`src/rtl/bus_slave_responder.sv`:
```
// Register-file bus slave: single outstanding request, latched at acceptance, answered after a fixed wait.
// Latency: strobe at edge k -> ack/rvalid/err pulse for the cycle after edge k+wait_cycles+1.
// Backpressure: none; strobes seen while busy (or in the response cycle) are dropped, no queueing.
`timescale 1ns/1ps
module bus_slave_responder #(
    parameter int address_length = 11,
    parameter int data_length    = 31,
    parameter int mem_depth_log2 = 4,
    parameter int wait_cycles    = 2
) (
    input  logic                    clk,
    input  logic                    rst,
    input  logic [address_length:0] address_slave,
    input  logic [data_length:0]    data,
    input  logic                    wen,
    input  logic                    ren,
    output logic [data_length:0]    rdata,
    output logic                    rvalid,
    output logic                    ack,
    output logic                    err,
    output logic                    busy
);
    localparam int DEPTH = 1 << mem_depth_log2;

    typedef enum logic [1:0] {IDLE, WAIT, RESP} state_t;

    state_t                  state;
    logic [3:0]              cnt;
    logic [address_length:0] addr_q;
    logic [data_length:0]    data_q;
    logic                    op_wr;
    logic                    op_rd;
    logic                    err_q;
    logic [data_length:0]    mem [DEPTH];

    // The access happens on the edge entering RESP; with no wait states that is
    // the acceptance edge itself, so the live bus is used instead of the latches.
    logic [address_length:0]   acc_addr;
    logic [data_length:0]      acc_data;
    logic                      acc_wr;
    logic                      acc_rd;
    logic                      acc_in_range;
    logic [mem_depth_log2-1:0] acc_idx;

    always_comb begin
        acc_addr     = (state == IDLE) ? address_slave : addr_q;
        acc_data     = (state == IDLE) ? data          : data_q;
        acc_wr       = (state == IDLE) ? wen           : op_wr;
        acc_rd       = (state == IDLE) ? ren           : op_rd;
        acc_in_range = ((acc_addr >> mem_depth_log2) == '0);
        acc_idx      = acc_addr[mem_depth_log2-1:0];
    end

    always_ff @(posedge clk or negedge rst) begin
        if (!rst) begin
            state  <= IDLE;
            cnt    <= '0;
            addr_q <= '0;
            data_q <= '0;
            op_wr  <= 1'b0;
            op_rd  <= 1'b0;
            err_q  <= 1'b0;
            rdata  <= '0;
            rvalid <= 1'b0;
            ack    <= 1'b0;
            err    <= 1'b0;
            busy   <= 1'b0;
            for (int i = 0; i < DEPTH; i++) begin
                mem[i] <= '0;
            end
        end else begin
            ack    <= 1'b0;
            rvalid <= 1'b0;
            err    <= 1'b0;

            // Commit: memory and rdata update on the edge that enters RESP.
            if ((state == IDLE && (wen || ren) && wait_cycles == 0) ||
                (state == WAIT && cnt == '0)) begin
                if (acc_wr && acc_rd) begin
                    err_q <= 1'b1;
                end else if (acc_wr) begin
                    err_q <= !acc_in_range;
                    if (acc_in_range) begin
                        mem[acc_idx] <= acc_data;
                    end
                end else begin
                    err_q <= !acc_in_range;
                    rdata <= acc_in_range ? mem[acc_idx] : '0;
                end
            end

            case (state)
                IDLE: begin
                    if (wen || ren) begin
                        addr_q <= address_slave;
                        data_q <= data;
                        op_wr  <= wen;
                        op_rd  <= ren;
                        busy   <= 1'b1;
                        if (wait_cycles > 0) begin
                            state <= WAIT;
                            cnt   <= 4'(wait_cycles - 1);
                        end else begin
                            state <= RESP;
                        end
                    end
                end
                WAIT: begin
                    if (cnt == '0) begin
                        state <= RESP;
                    end else begin
                        cnt <= cnt - 4'd1;
                    end
                end
                RESP: begin
                    state  <= IDLE;
                    busy   <= 1'b0;
                    ack    <= op_wr;
                    rvalid <= op_rd && !op_wr;
                    err    <= err_q;
                end
                default: begin
                    state <= IDLE;
                    busy  <= 1'b0;
                end
            endcase
        end
    end
endmodule

```
`config.mk`:
```
export PLATFORM = ihp-sg13g2
export DESIGN_NAME = bus_slave_responder
export DESIGN_NICKNAME = d
export VERILOG_FILES = /design/src/rtl/bus_slave_responder.sv
export SDC_FILE = /design/constraint.sdc
export NUM_CORES = 1
export LEC_CHECK = 0
export ABC_AREA = 1
export BUFFER_PORTS_ARGS = -buffer_cell sg13g2_buf_2
export CORE_MARGIN = 20
export CORE_UTILIZATION = 55
export DETAILED_ROUTE_END_ITERATION = 6
export PLACE_DENSITY_LB_ADDON = 0.25
export SLEW_MARGIN = 20
export SYNTH_ARGS = -nofsm -noshare
export SYNTH_HDL_FRONTEND = slang
export SYNTH_SLANG_ARGS = --single-unit
```
`constraint.sdc`:
```
create_clock -name clk -period 2 [get_ports clk]
set_input_delay 0.3 -clock clk [delete_from_list [all_inputs] [get_ports clk]]
set_output_delay 0.3 -clock clk [all_outputs]
set_load 0.02 [all_outputs]
```
; Word level (Yosys, flattened, before mapping)
; Cells that the tools add are included.
[word_totals]
output_inout_bits = 36
rom_bits = 0
n_memories = 0
latch_bits = 0
regBits = 601
ram_bits = 0
[op_classes]
n_lt_le_gt_ge = 2
bitwise = 4
mux = 23
eq_ne = 5
n_mul = 0
n_div = 0
n_addsub = 1
shifts = 0
n_reduce_logical = 17
[ops]
columns = operator, n
row1 = $bwmux W512, 1
row2 = $mux W32, 5
row3 = $bmux W32 S4, 1
row4 = $demux W32 S4, 1
row5 = $logic_not A12 Y1, 1
row6 = $mux W12, 1
row7 = $mux W4, 2
row8 = $pmux W4 S2, 1
row9 = $mux W1, 7
row10 = $reduce_and A2 Y1, 3
row11 = $reduce_and A3 Y1, 2
row12 = $ge A5 B5 Y1 const B, 1
row13 = $lt A5 B1 Y1 const B, 1
row14 = $not A4 Y5, 1
row15 = $logic_and A1 B1 Y1, 4
row16 = $logic_not A4 Y1, 1
row17 = $mux W2, 2
row18 = $ne A2 B1 Y1 const B, 2
row19 = $pmux W2 S2, 1
row20 = $reduce_and A4 Y1, 1
row21 = $sub A4 B1 Y4 const B, 1
row22 = $not A1 Y1, 3
row23 = $eq A2 B1 Y1 const B, 1
row24 = $eq A2 B2 Y1 const B, 1
row25 = other kinds (6), 7

; Logic depth before layout (Yosys ltp)
; Gate-level depths: netlist of the first run.
[logic_depth]
word_depth = 8
depth_mapped = 18
depth_no_buf = 13

; Worst setup path after synthesis of the first run
; Ideal clock, no wire load.
[synth_path]
kind = flip-flop to flip-flop
from = reg state[1]
to = reg mem[254] in the netlist's numbering
arrival_time_ps = 1297
period_less_slack_ps = 1415
slack_ps = 585
path_stages_with_launch = 17
t_required_ps = 1882
cell_sequence = dfrbpq_1 -> buf_8 -> nor2_2 -> inv_4 -> nand2_2 -> nand2_2 -> buf_8 -> nor2_2 -> buf_8 -> buf_16 -> nor2b_2 -> buf_8 -> nand2_2 -> buf_8 -> buf_16 -> nand2_1 -> nand2_2
[synth_via]
elab_chain_cells = 8
word_cells_on_any_way = 18
cone_classes = 2 x order compare / 1 x eq/ne / 7 x mux / 2 x bitwise / 6 x reduce/logical
[synth_lines]
columns = item, line
row1 = from (decl), 27  ; state_t state;
row2 = from (signal assigned), 56  ; state <= IDLE;
row3 = from (signal assigned), 101  ; state <= WAIT;
row4 = from (signal assigned), 104  ; state <= RESP;
row5 = $logic_not A2 Y1, n/a
row6 = $mux W12, 46  ; acc_addr = (state == IDLE) ? address_slave : addr_q;
row7 = $not A4 Y5 (not written as such), 84  ; mem[acc_idx] <= acc_data;
row8 = $ge A5 B5 Y1 (not written as such) / $lt A5 B1 Y1 (equally long branches), 84
row9 = $logic_and A1 B1 Y1 (not written as such), 84
row10 = $mux W32 (not written as such), 84
row11 = $demux W32 S4, 84
row12 = $bwmux W512, 84
row13 = "to (signal, indexed assignment)", 84
row14 = to (decl), 34  ; logic [data_length:0] mem [DEPTH];
; Parallel ways exist; a longest one is shown, timed or not.
; A chain may end at the register's enable or synchronous reset.

; Worst setup path after layout of the first run
[layout_path]
from = reg state[0]
to = reg rdata[10]
[layout_via]
elab_chain_cells = 7
word_cells_on_any_way = 16
cone_classes = 1 x eq/ne / 7 x mux / 3 x bitwise / 5 x reduce/logical
[layout_lines]
columns = item, line
row1 = $logic_not A2 Y1, "46, 48, 49"
row2 = $mux W12, 46
row3 = $not A4 Y5 (not written as such), 88  ; rdata <= acc_in_range ? mem[acc_idx] : '0;
row4 = $bmux W32 S4, 88
row5 = $mux W32 (not written as such) (2 in series), 88
row6 = $mux W32, 88
row7 = to (signal assigned), 88
row8 = to (decl), 17  ; output logic [data_length:0] rdata,
; Parallel ways exist; a longest one is shown, timed or not. The select of a mux whose other input is x is not followed.

==> results of run 1 <==
## what timing repair did
item,CTS,global route
setup endpoints to repair,13,188
pin swaps,0,1
gates resized for setup,4,16
setup buffers,0,15
## state kept, by name (all words and copies together) (netlist names)
register and count:
ack 1, addr_q 12, busy 1, cnt 4, data_q 32, err 1
err_q 1, mem 512, op_rd 1, op_wr 1, rdata 32, rvalid 1
state 2
## cell type report
| cell class | count | area [um2] | area share (%) |
|---|---|---|---|
| Timing Repair Buffer | 802 | 7490 | 11.2 |
| Inverter | 59 | 345 | 0.516 |
| Clock inverter | 1 | 5.44 | 0.00815 |
| Multi-Input combinational cell | 2991 | 25100 | 37.5 |
| Sequential cell | 601 | 29400 | 44.1 |
| Clock buffer | 98 | 4450 | 6.66 |
## metrics by stage
| step | std cells | power (mW) |
|---|---|---|
| 6_report | 4552 | 40.1 |
| 3_3_place_gp | 4435 | 29.0 |
| 4_1_cts | 4537 | 39.9 |
| 5_1_grt | 4552 | 41.5 |
| 3_5_place_dp | 4438 | 29.1 |
| 2_1_floorplan | 4018 | 25.3 |
## where the power goes
part	internal [mW]	switching, mW
sequential	17.0	0.126
clock	7.11	3.72
combinational	3.50	8.64
total	27.6	12.5
## kinds of logic (layout without fill, tap and decap cells)
group	after synthesis	count (layout)	share of synthesized area (%)
AOI/OAI and AO/OA	89	89	1.32
DFF	601	601	47.0
and+or+nand+nor	2900	2900	38.6
buffers and inverters	426	960	13.0
muxes	2	2	0.0579
## cell usage after synthesis (all sizes together)
master / instances / area [um2]
a21o: 1 / 12.7
a21oi: 25 / 243
and3: 1 / 12.7
buf: 367 / 7820
dfrbpq: 601 / 29400
inv: 59 / 345
mux2: 2 / 36.3
nand2: 1818 / 14700
nand2b: 2 / 23.6
nand3: 704 / 6390
nand4: 2 / 21.8
nor2: 328 / 2630
nor2b: 39 / 372
nor3: 4 / 43.5
nor4: 2 / 21.8
o21ai: 63 / 572
## worst max-delay path, stage by stage (launching register included)
cell	delay, ns
dfrbpq_1	0.21
nor2_2	0.17
buf_1	0.12
nor2b_2	0.03
nor2_2	0.14
buf_2	0.16
buf_8	0.09
buf_2	0.18
buf_2	0.18
nand3_1	0.09
nand2_1	0.05
nor2_1	0.04
nor2b_1	0.13
nor2_1	0.07
nand2_1	0.05
nand2_1	0.05
nand2_1	0.03
## per-layer routing
metal,GRT usage (%),vias up,wire length (um)
Metal1,-,14238,-
Metal2,30.1,12985,68000
Metal3,21.2,955,65100
Metal4,0.253,12,7200
Metal5,0,-,84
## worst max-delay path by stage
| stage | start | endpoint | slack (ns) | cells past startpoint |
|---|---|---|---|---|
| 2_1_floorplan | state[1] | mem[254] | 0.59 | 16 |
| 3_3_place_gp | address_slave[7] | mem[124] | 0.02 | 13 |
| 3_5_place_dp | state[0] | rdata[23] | -0.05 | 15 |
| 4_1_cts | state[0] | rdata[4] | 0.06 | 14 |
| 5_1_grt | state[0] | mem[430] | -0.02 | 10 |
| 6_report | state[0] | rdata[10] | 0.08 | 16 |
==> results.json, run 1 <==
{
  "outcome": "complete, but fails checks",
  "violations": "fanout limit",
  "fin_util_pct": 59.6,
  "r2r-start": "state[0]",
  "core_um2": 112000,
  "die_x_um": 378,
  "power_density_nw_per_um2": 601,
  "nets": 4596,
  "ctsLongestPathBuffers": 3,
  "setup_viol": 0,
  "worst_slack_ns": 0.0820,
  "grt_pass1_wl_um": 210000,
  "rrSetupSlack_ns": 0.08,
  "ys_types": 28,
  "place.gp.congestion": 0.491,
  "drtPass1Iterations": 5,
  "maxCapViolCount": 0,
  "h-tree-depth": 4,
  "drtAntennaViolNets": 0,
  "grtUsageTotal_pct": 12.7,
  "fin_area_um2": 66800,
  "syn_avg_cell_area_um2": 15.6,
  "synth_seq_area_share_pct": 47.0,
  "hold_viol_final": 0,
  "viasPerCell": 6.19,
  "p_leak_nw": 3220,
  "r2r_end": "rdata[10]",
  "drive_gt1_share_pct": 20.6,
  "drv_fanout": 1,
  "path_class": "reg2reg",
  "cts_tree": "built",
  "ys_seq_elements": 601,
  "rows": 88,
  "diodes": 0,
  "taps": 0,
  "die_h_um": 378,
  "cts_root_buf": "buf_16",
  "relSlewSlack_pct": 78.4,
  "layout_common_cells": "1407 x nand2_1, 704 x nand3_1, 601 x dfrbpq_1",
  "hold_path.startpoint": "data[14]",
  "required_ns": 2.23,
  "postPlaceCellArea_um2": 62100,
  "dp_slack_ns": -0.0546,
  "ys_warn_count": 1,
  "synth_nets": 4066,
  "reg2reg_depth": 16,
  "post-route-min-period_ns": 1.92,
  "grt_overflow": 0,
  "syn_area_um2": 62700,
  "dp_hpwl_um": 105000,
  "drc_errors": 0,
  "ctsHoldBuffers": 0,
  "layout_commonest_cell": "nand2_1",
  "cp-end-kind": "register",
  "timing.fmax_mhz": 521,
  "startpoint_type": "register",
  "finClkSkew_ns": 0.0157,
  "rsz0062_at_grt": "yes",
  "n_fill_cell": 5999,
  "worst_pin_slew_ns": 0.541,
  "finalCritPeriodShare_pct": 95.9,
  "routedWlPerCell_um": 30.8,
  "maxSlewViolCount": 0,
  "critPathMaxFanout": 8,
  "tns_ns": 0,
  "port_buffers": 83,
  "io_pins": 84,
  "initial_core_util_pct": 55.9,
  "clk_latency_ns": 0.35,
  "syn_to_final_growth_pct": 6.58,
  "syn_inst": 4018,
  "cts_buffers": 93,
  "whs_path_depth": 3,
  "die_area_um2": 143000,
  "grt_max_degree": 17,
  "arrival_ns": 2.15,
  "cts.sinks": 601,
  "first_iter_violations": 1911,
  "antenna_found_initial": 1,
  "vias": 28190,
  "timing.hold.ws_ns": 0.120,
  "grt_pass1_vias": 27904,
  "hold_path_class": "in2reg",
  "min_delay_worst_endpoint": "data_q[14]",
  "cts.reportedPaths.clkPinSlew_ns": 0.02,
  "drt-total-wl_um": 140000,
  "vdd_ir_drop_max_v": 0.0376
}
No activity file was read; power rests on OpenSTA's default activity.
==> inputs of run 2 (changes only) <==
--- a/config.mk
+++ b/config.mk
@@ -7,7 +7,6 @@
 export LEC_CHECK = 0
 export ABC_AREA = 1
 export BUFFER_PORTS_ARGS = -buffer_cell sg13g2_buf_2
-export CORE_MARGIN = 20
 export CORE_UTILIZATION = 55
 export DETAILED_ROUTE_END_ITERATION = 6
 export PLACE_DENSITY_LB_ADDON = 0.25
==> run 2 against run 1 <==
Net effect: the run still ends with fanout limit unresolved; clock skew decreased by 0.0076 ns; combinational power increased by 3%; critical path depth down 4; design area is 0.55% higher.
==> results.json, run 2 (synthesis gave the netlist of run 1 again) <==
{
  "outcome": "complete, but fails checks",
  "violations": "fanout limit",
  "ctsLongestPathBuffers": 3,
  "p_leak_nw": 3210,
  "dp_slack_ns": -0.0408,
  "wl_metal4_um": 6290,
  "layout_commonest_cell": "nand2_1",
  "vias": 28308,
  "h-tree-depth": 4,
  "relSlewSlack_pct": 71.5,
  "first_iter_violations": 1808,
  "setup.worst_path.start": "state[1]",
  "grt_pass1_wl_um": 209000,
  "cts_buffers": 93,
  "die_h_um": 373,
  "critPathMaxFanout": 8,
  "post-route-min-period_ns": 1.88,
  "cp-end-kind": "register",
  "cts_root_buf": "buf_16",
  "die_x_um": 373,
  "syn_to_final_growth_pct": 7.16,
  "crit_buf_inv": 6,
  "nets": 4621,
  "port_buffers": 83,
  "switching_share_pct": 31.2,
  "arrival_ns": 2.11,
  "reg_top3": "mem x512, data_q x32, rdata x32",
  "drv_fanout": 1,
  "worst_slack_ns": 0.116,
  "antenna_found_initial": 0,
  "place.gp.congestion": 0.481,
  "path_class": "reg2reg",
  "dp_hpwl_um": 103000,
  "taps": 0,
  "finClkSkew_ns": 0.00810,
  "required_ns": 2.22,
  "hold_viol_final": 0,
  "switchingPower_mw": 12.6,
  "setup_viol": 0,
  "crit_slowest_cell": "dfrbpq_1",
  "drive_gt1_share_pct": 21.3,
  "layout_common_cells": "1404 x nand2_1, 704 x nand3_1, 600 x dfrbpq_1",
  "drtPass1Iterations": 5,
  "combPwrFrac_pct": 30.8,
  "largest_reg_flops": 512,
  "grt_overflow": 0,
  "highest_layer": "Metal5",
  "top_register": "mem",
  "ctsHoldBuffers": 0,
  "maxSlewViolCount": 0,
  "clk_latency_ns": 0.34,
  "drt-total-wl_um": 139000,
  "crit_family": "buffers and inverters",
  "finalCritPeriodShare_pct": 94.2,
  "vdd_ir_drop_max_v": 0.0497,
  "initial_core_util_pct": 55.9,
  "routedWlPerCell_um": 30.4,
  "power_frac_seq_pct": 42.4,
  "drc_errors": 0,
  "max_stage_delay_ns": 0.21,
  "diodes": 0,
  "viasPerCell": 6.18,
  "maxCapViolCount": 0,
  "die_area_um2": 139000,
  "tns_ns": 0,
  "crit_chain": "nor2_2 > buf_1 > nor2b_1 > a21oi_2 > inv_2 > nor2_2 > buf_8 > buf_2 > buf_2 > buf_1 > nand3_1 > nand2_1",
  "cts.reportedPaths.clkPinSlew_ns": 0.03,
  "rsz0062_at_grt": "yes",
  "startpoint_type": "register",
  "wl_metal2_um": 69400,
  "io_pins": 84,
  "dr_wl_metal3_um": 63000,
  "grt_max_degree": 17,
  "r2r-start": "state[1]",
  "p_int_mw": 27.8,
  "clkPwrFrac_pct": 26.8,
  "cts_tree": "built",
  "rows": 88,
  "worst_pin_slew_ns": 0.715,
  "core_um2": 112000,
  "power_density_nw_per_um2": 602,
  "grtUsageTotal_pct": 13.0,
  "cts.sinks": 601,
  "hold_path_class": "in2reg",
  "hold_path.startpoint": "data[1]",
  "timing.fmax_mhz": 531,
  "grt_pass1_vias": 28180,
  "drtAntennaViolNets": 0
}
==> run 2: cell types whose count changed in the layout (fill, tap and decap cells not counted) <==
| cell | change |
|---|---|
| buf_1 | -4 |
| buf_16 | -1 |
| buf_2 | +8 |
| buf_4 | +19 |
| buf_8 | +3 |
| dfrbpq_1 | -1 |
| dfrbpq_2 | +1 |
| nand2_1 | -3 |
| nand2_2 | +3 |
| nor2_1 | -1 |
| nor2_2 | +1 |
| nor2b_1 | -1 |
| nor2b_2 | +1 |
==> run 2: path summary, 6_finish.rpt <==
path | slack (ns) | depth (start not counted) | to
setup / recovery | 0.12 | 12 | mem[148]
hold / removal | 0.13 | 3 | data_q[1]
setup reg to reg | 0.12 | 12 | mem[148]
hold reg to reg | 0.27 | 2 | cnt[3]
max in group asynchronous | 0.99 | 5 | mem[11]
min in group asynchronous | 0.36 | 2 | mem[45]
==> run 2: tightest hold or removal path: cells and delay by family <==
| kind | cells | cell delay (ns) |
|---|---|---|
| and+or+nand+nor | 1 | 0.04 |
| buffers and inverters | 1 | 0.06 |
| AOI/OAI and AO/OA | 1 | 0.04 |
==> run 2: routing by layer <==
metal   track usage, %  vias up
Metal1               -    14300
Metal2            31.0    13109
Metal3            21.4      881
Metal4           0.236       18
Metal5          0.0841        -
==> run 2: layout make-up <==
cell class / instances / area (um2)
sequential: 601 / 29400
clock inverter: 1 / 5.44
fill: 5954 / 44900
inverter: 59 / 345
clock buffer: 98 / 4450
multi-input combinational: 2991 / 25100
timing repair buffer: 827 / 7830
==> run 2: timing repair <==
item,in CTS,in global routing
pin swaps,2,9
resized for setup,1,78
setup buffers,6,37
setup endpoints to repair,50,314
endpoints found under the hold margin,0,0
==> run 2: per-stage QoR <==
stage                     cell area, um2  power, mW  hold WS [ns]  utilization [%]  instances
after floorplan                    62700       25.3         0.249                -       4018
after global placement             61900       28.8         0.259             55.3       4436
after detailed placement           61900       28.8         0.262             55.3       4436
after CTS                          66500       39.6        0.0630             59.3       4541
after global routing               67200       41.9        0.0611             59.9       4577
final                              67200       40.4         0.128             59.9       4577
==> run 2: power groups by stage <==
stage | sequential (mW) | combinational, mW | clock, mW
floorplan | 17.3 | 8.00 | 0
global placement | 17.3 | 11.5 | 0
detailed placement | 17.3 | 11.6 | 0
CTS | 17.1 | 11.7 | 10.8
global route | 17.2 | 13.4 | 11.3
finish | 17.1 | 12.5 | 10.8
==> inputs of run 3 (changes only) <==
--- a/config.mk
+++ b/config.mk
@@ -5,7 +5,6 @@
 export SDC_FILE = /design/constraint.sdc
 export NUM_CORES = 1
 export LEC_CHECK = 0
-export ABC_AREA = 1
 export BUFFER_PORTS_ARGS = -buffer_cell sg13g2_buf_2
 export CORE_UTILIZATION = 55
 export DETAILED_ROUTE_END_ITERATION = 6
==> run 3 against run 2 <==
Net effect: the run still ends with fanout limit unresolved; synthesized cell count down 50%; sequential share of layout area grew 9.4 points; first-iteration DRC count decreased by 48%; sequential power is essentially flat; register-to-register slack gained 0.04 ns; flip-flop and latch count unchanged; global-route usage down 1.9 points; non-clock buffer count is 310 lower; setup slack gained 0.037 ns; highest routed layer unchanged; critical path type unchanged; critical endpoint is now mem[447]; hold slack improved by 0.038 ns.
==> results.json, run 3 <==
{
  "path_class": "reg2reg",
  "dp_hpwl_um": 72500,
  "reg_top3": "mem x512, data_q x32, rdata x32",
  "diodes": 0,
  "antenna_found_initial": 0,
  "drc_errors": 0,
  "first_iter_violations": 943,
  "ys_warn_count": 1,
  "hold_path.startpoint": "address_slave[2]",
  "drv_fanout": 1,
  "arrival_ns": 2.05,
  "tns_ns": 0,
  "top_register": "mem",
  "layout_common_cells": "601 x dfrbpq_1, 584 x mux2_1, 288 x buf_1",
  "post-route-min-period_ns": 1.85,
  "die_h_um": 340,
  "yosysTopAreaCell": "dfrbpq_1",
  "violations": "fanout limit",
  "vdd_ir_drop_max_v": 0.0136,
  "p_leak_nw": 2720,
  "combPwrFrac_pct": 18.1,
  "vias": 17863,
  "power_frac_seq_pct": 50.6,
  "finClkSkew_ns": 0.00897,
  "hold_viol_final": 0,
  "ctsHoldBuffers": 0,
  "startpoint_type": "register",
  "whs_path_depth": 3,
  "cpMostUsedCell": "buf_1",
  "critPathMaxFanout": 8,
  "synth_seq_area_share_pct": 57.7,
  "initial_core_util_pct": 55.5,
  "syn_inst": 2013,
  "maxSlewViolCount": 0,
  "grt_pass1_wl_um": 149000,
  "synth_nets": 2061,
  "cts.reportedPaths.clkPinSlew_ns": 0.02,
  "rsz0062_at_grt": "no",
  "postPlaceCellArea_um2": 50800,
  "syn_avg_cell_area_um2": 25.3,
  "port_buffers": 83,
  "rows": 80,
  "clk_latency_ns": 0.33,
  "switching_share_pct": 23.7,
  "rrSetupSlack_ns": 0.15,
  "cts_buffers": 93,
  "layout_commonest_cell": "dfrbpq_1",
  "io_pins": 84,
  "syn_to_final_growth_pct": 8.38,
  "switchingPower_mw": 8.11,
  "grtUsageTotal_pct": 11.1,
  "ctsLongestPathBuffers": 3,
  "place.gp.congestion": 0.487,
  "nets": 2434,
  "die_x_um": 340,
  "hold_path_class": "in2reg",
  "synthTopCellsByCount": "601 x dfrbpq_1, 584 x mux2_1, 259 x a22oi_1",
  "crit_slowest_cell": "buf_1",
  "drive_gt1_share_pct": 15.9,
  "largest_reg_flops": 512,
  "cp-end-kind": "register",
  "grt_overflow": 0,
  "cts.sinks": 601,
  "drt-total-wl_um": 99700,
  "r2r_end": "mem[447]",
  "drtPass1Iterations": 5,
  "setup.worst_path.start": "state[0]",
  "required_ns": 2.21,
  "netlist.area_leader.share_pct": 57.7,
  "syn_area_um2": 51000,
  "outcome": "complete, but fails checks",
  "grt_max_degree": 17,
  "clkPwrFrac_pct": 31.3,
  "reg2reg_depth": 6,
  "power_density_nw_per_um2": 618,
  "taps": 0,
  "timing.fmax_mhz": 542,
  "synthTopCellsByArea": "dfrbpq_1 58%, mux2_1 21%, a22oi_1 5.5%",
  "setup_viol": 0,
  "min_delay_worst_endpoint": "addr_q[2]",
  "maxCapViolCount": 0,
  "grt_pass1_vias": 18979,
  "ys.flop_type": "dfrbpq_1",
  "cts_tree": "built",
  "die_area_um2": 115000,
  "viasPerCell": 7.47,
  "max_stage_delay_ns": 0.35,
  "r2r-start": "state[0]",
  "core_um2": 91900,
  "p_int_mw": 26.1,
  "fin_area_um2": 55300,
  "drtAntennaViolNets": 0,
  "worst_pin_slew_ns": 0.394,
  "finalCritPeriodShare_pct": 92.3,
  "synth_most_common_cell": "dfrbpq_1",
  "h-tree-depth": 4,
  "ys_types": 31,
  "crit_chain": "or2_2 > buf_1 > buf_1 > mux2_1 > buf_1 > mux2_2",
  "relSlewSlack_pct": 84.3,
  "cts_root_buf": "buf_16",
  "routedWlPerCell_um": 41.7,
  "ys_seq_elements": 601
}
==> run 3: critical path: cells and delay by family (launching register included) <==
family / cells / cell delay (ns)
buffers and inverters: 3 / 0.83
muxes: 2 / 0.47
DFF: 1 / 0.25
and+or+nand+nor: 1 / 0.18
==> run 3: cell families after synthesis <==
logic type	after synthesis	share of synthesized area, %
AOI/OAI and AO/OA	429	8.55
and+or+nand+nor	147	3.37
buffers and inverters	246	9.35
DFF	601	57.7
muxes	590	21.0
==> run 3: area by class of cell <==
class / count / area [um2]
fillers: 4249 / 36600
flip-flops and latches: 601 / 29400
multi-input cells: 1166 / 16800
repair buffers: 517 / 4550
clock buffers: 98 / 4450
inverters: 7 / 38.1
clock inverters: 1 / 5.44
==> run 3: how the worst max path moves through the flow <==
stage	slack, ns	end
CTS	0.004	mem[164]
global placement	0.02	mem[292]
finish	0.15	mem[447]
detailed placement	0.03	mem[36]
floorplan	0.56	rdata[0]
global route	0.02	mem[59]
==> run 3: layer usage <==
metal / GRT usage, % / vias up / wire length (um)
Metal1: - / 8615 / -
Metal2: 25.9 / 8828 / 49100
Metal3: 19.1 / 416 / 47800
Metal4: 0.0585 / 4 / 2740
Metal5: 0 / - / 31
==> run 3: what timing repair did <==
item                       4_1_cts  5_1_grt
setup endpoints to repair        0      346
setup buffers                    0        3
resized for setup                0        3
==> run 3: stage by stage <==
step | power (mW) | hold slack, ns | setup slack [ns] | util [%] | instances
finish | 34.2 | 0.166 | 0.154 | 60.2 | 2390
global route | 35.1 | 0.110 | 0.0164 | 60.2 | 2390
global placement | 23.4 | 0.272 | 0.0213 | 55.3 | 2288
floorplan | 22.7 | 0.255 | 0.560 | - | 2013
CTS | 34.1 | 0.0891 | 0.00359 | 60.1 | 2387
detailed placement | 23.5 | 0.276 | 0.0270 | 55.3 | 2288
==> run 3: power by group through the flow <==
| stage | registers (mW) | clock network [mW] | logic [mW] |
|---|---|---|---|
| after floorplan | 17.3 | 0 | 5.35 |
| after global placement | 17.4 | 0 | 6.05 |
| after detailed placement | 17.4 | 0 | 6.11 |
| after CTS | 17.3 | 10.7 | 6.13 |
| after global routing | 17.3 | 11.1 | 6.67 |
| final | 17.3 | 10.7 | 6.19 |
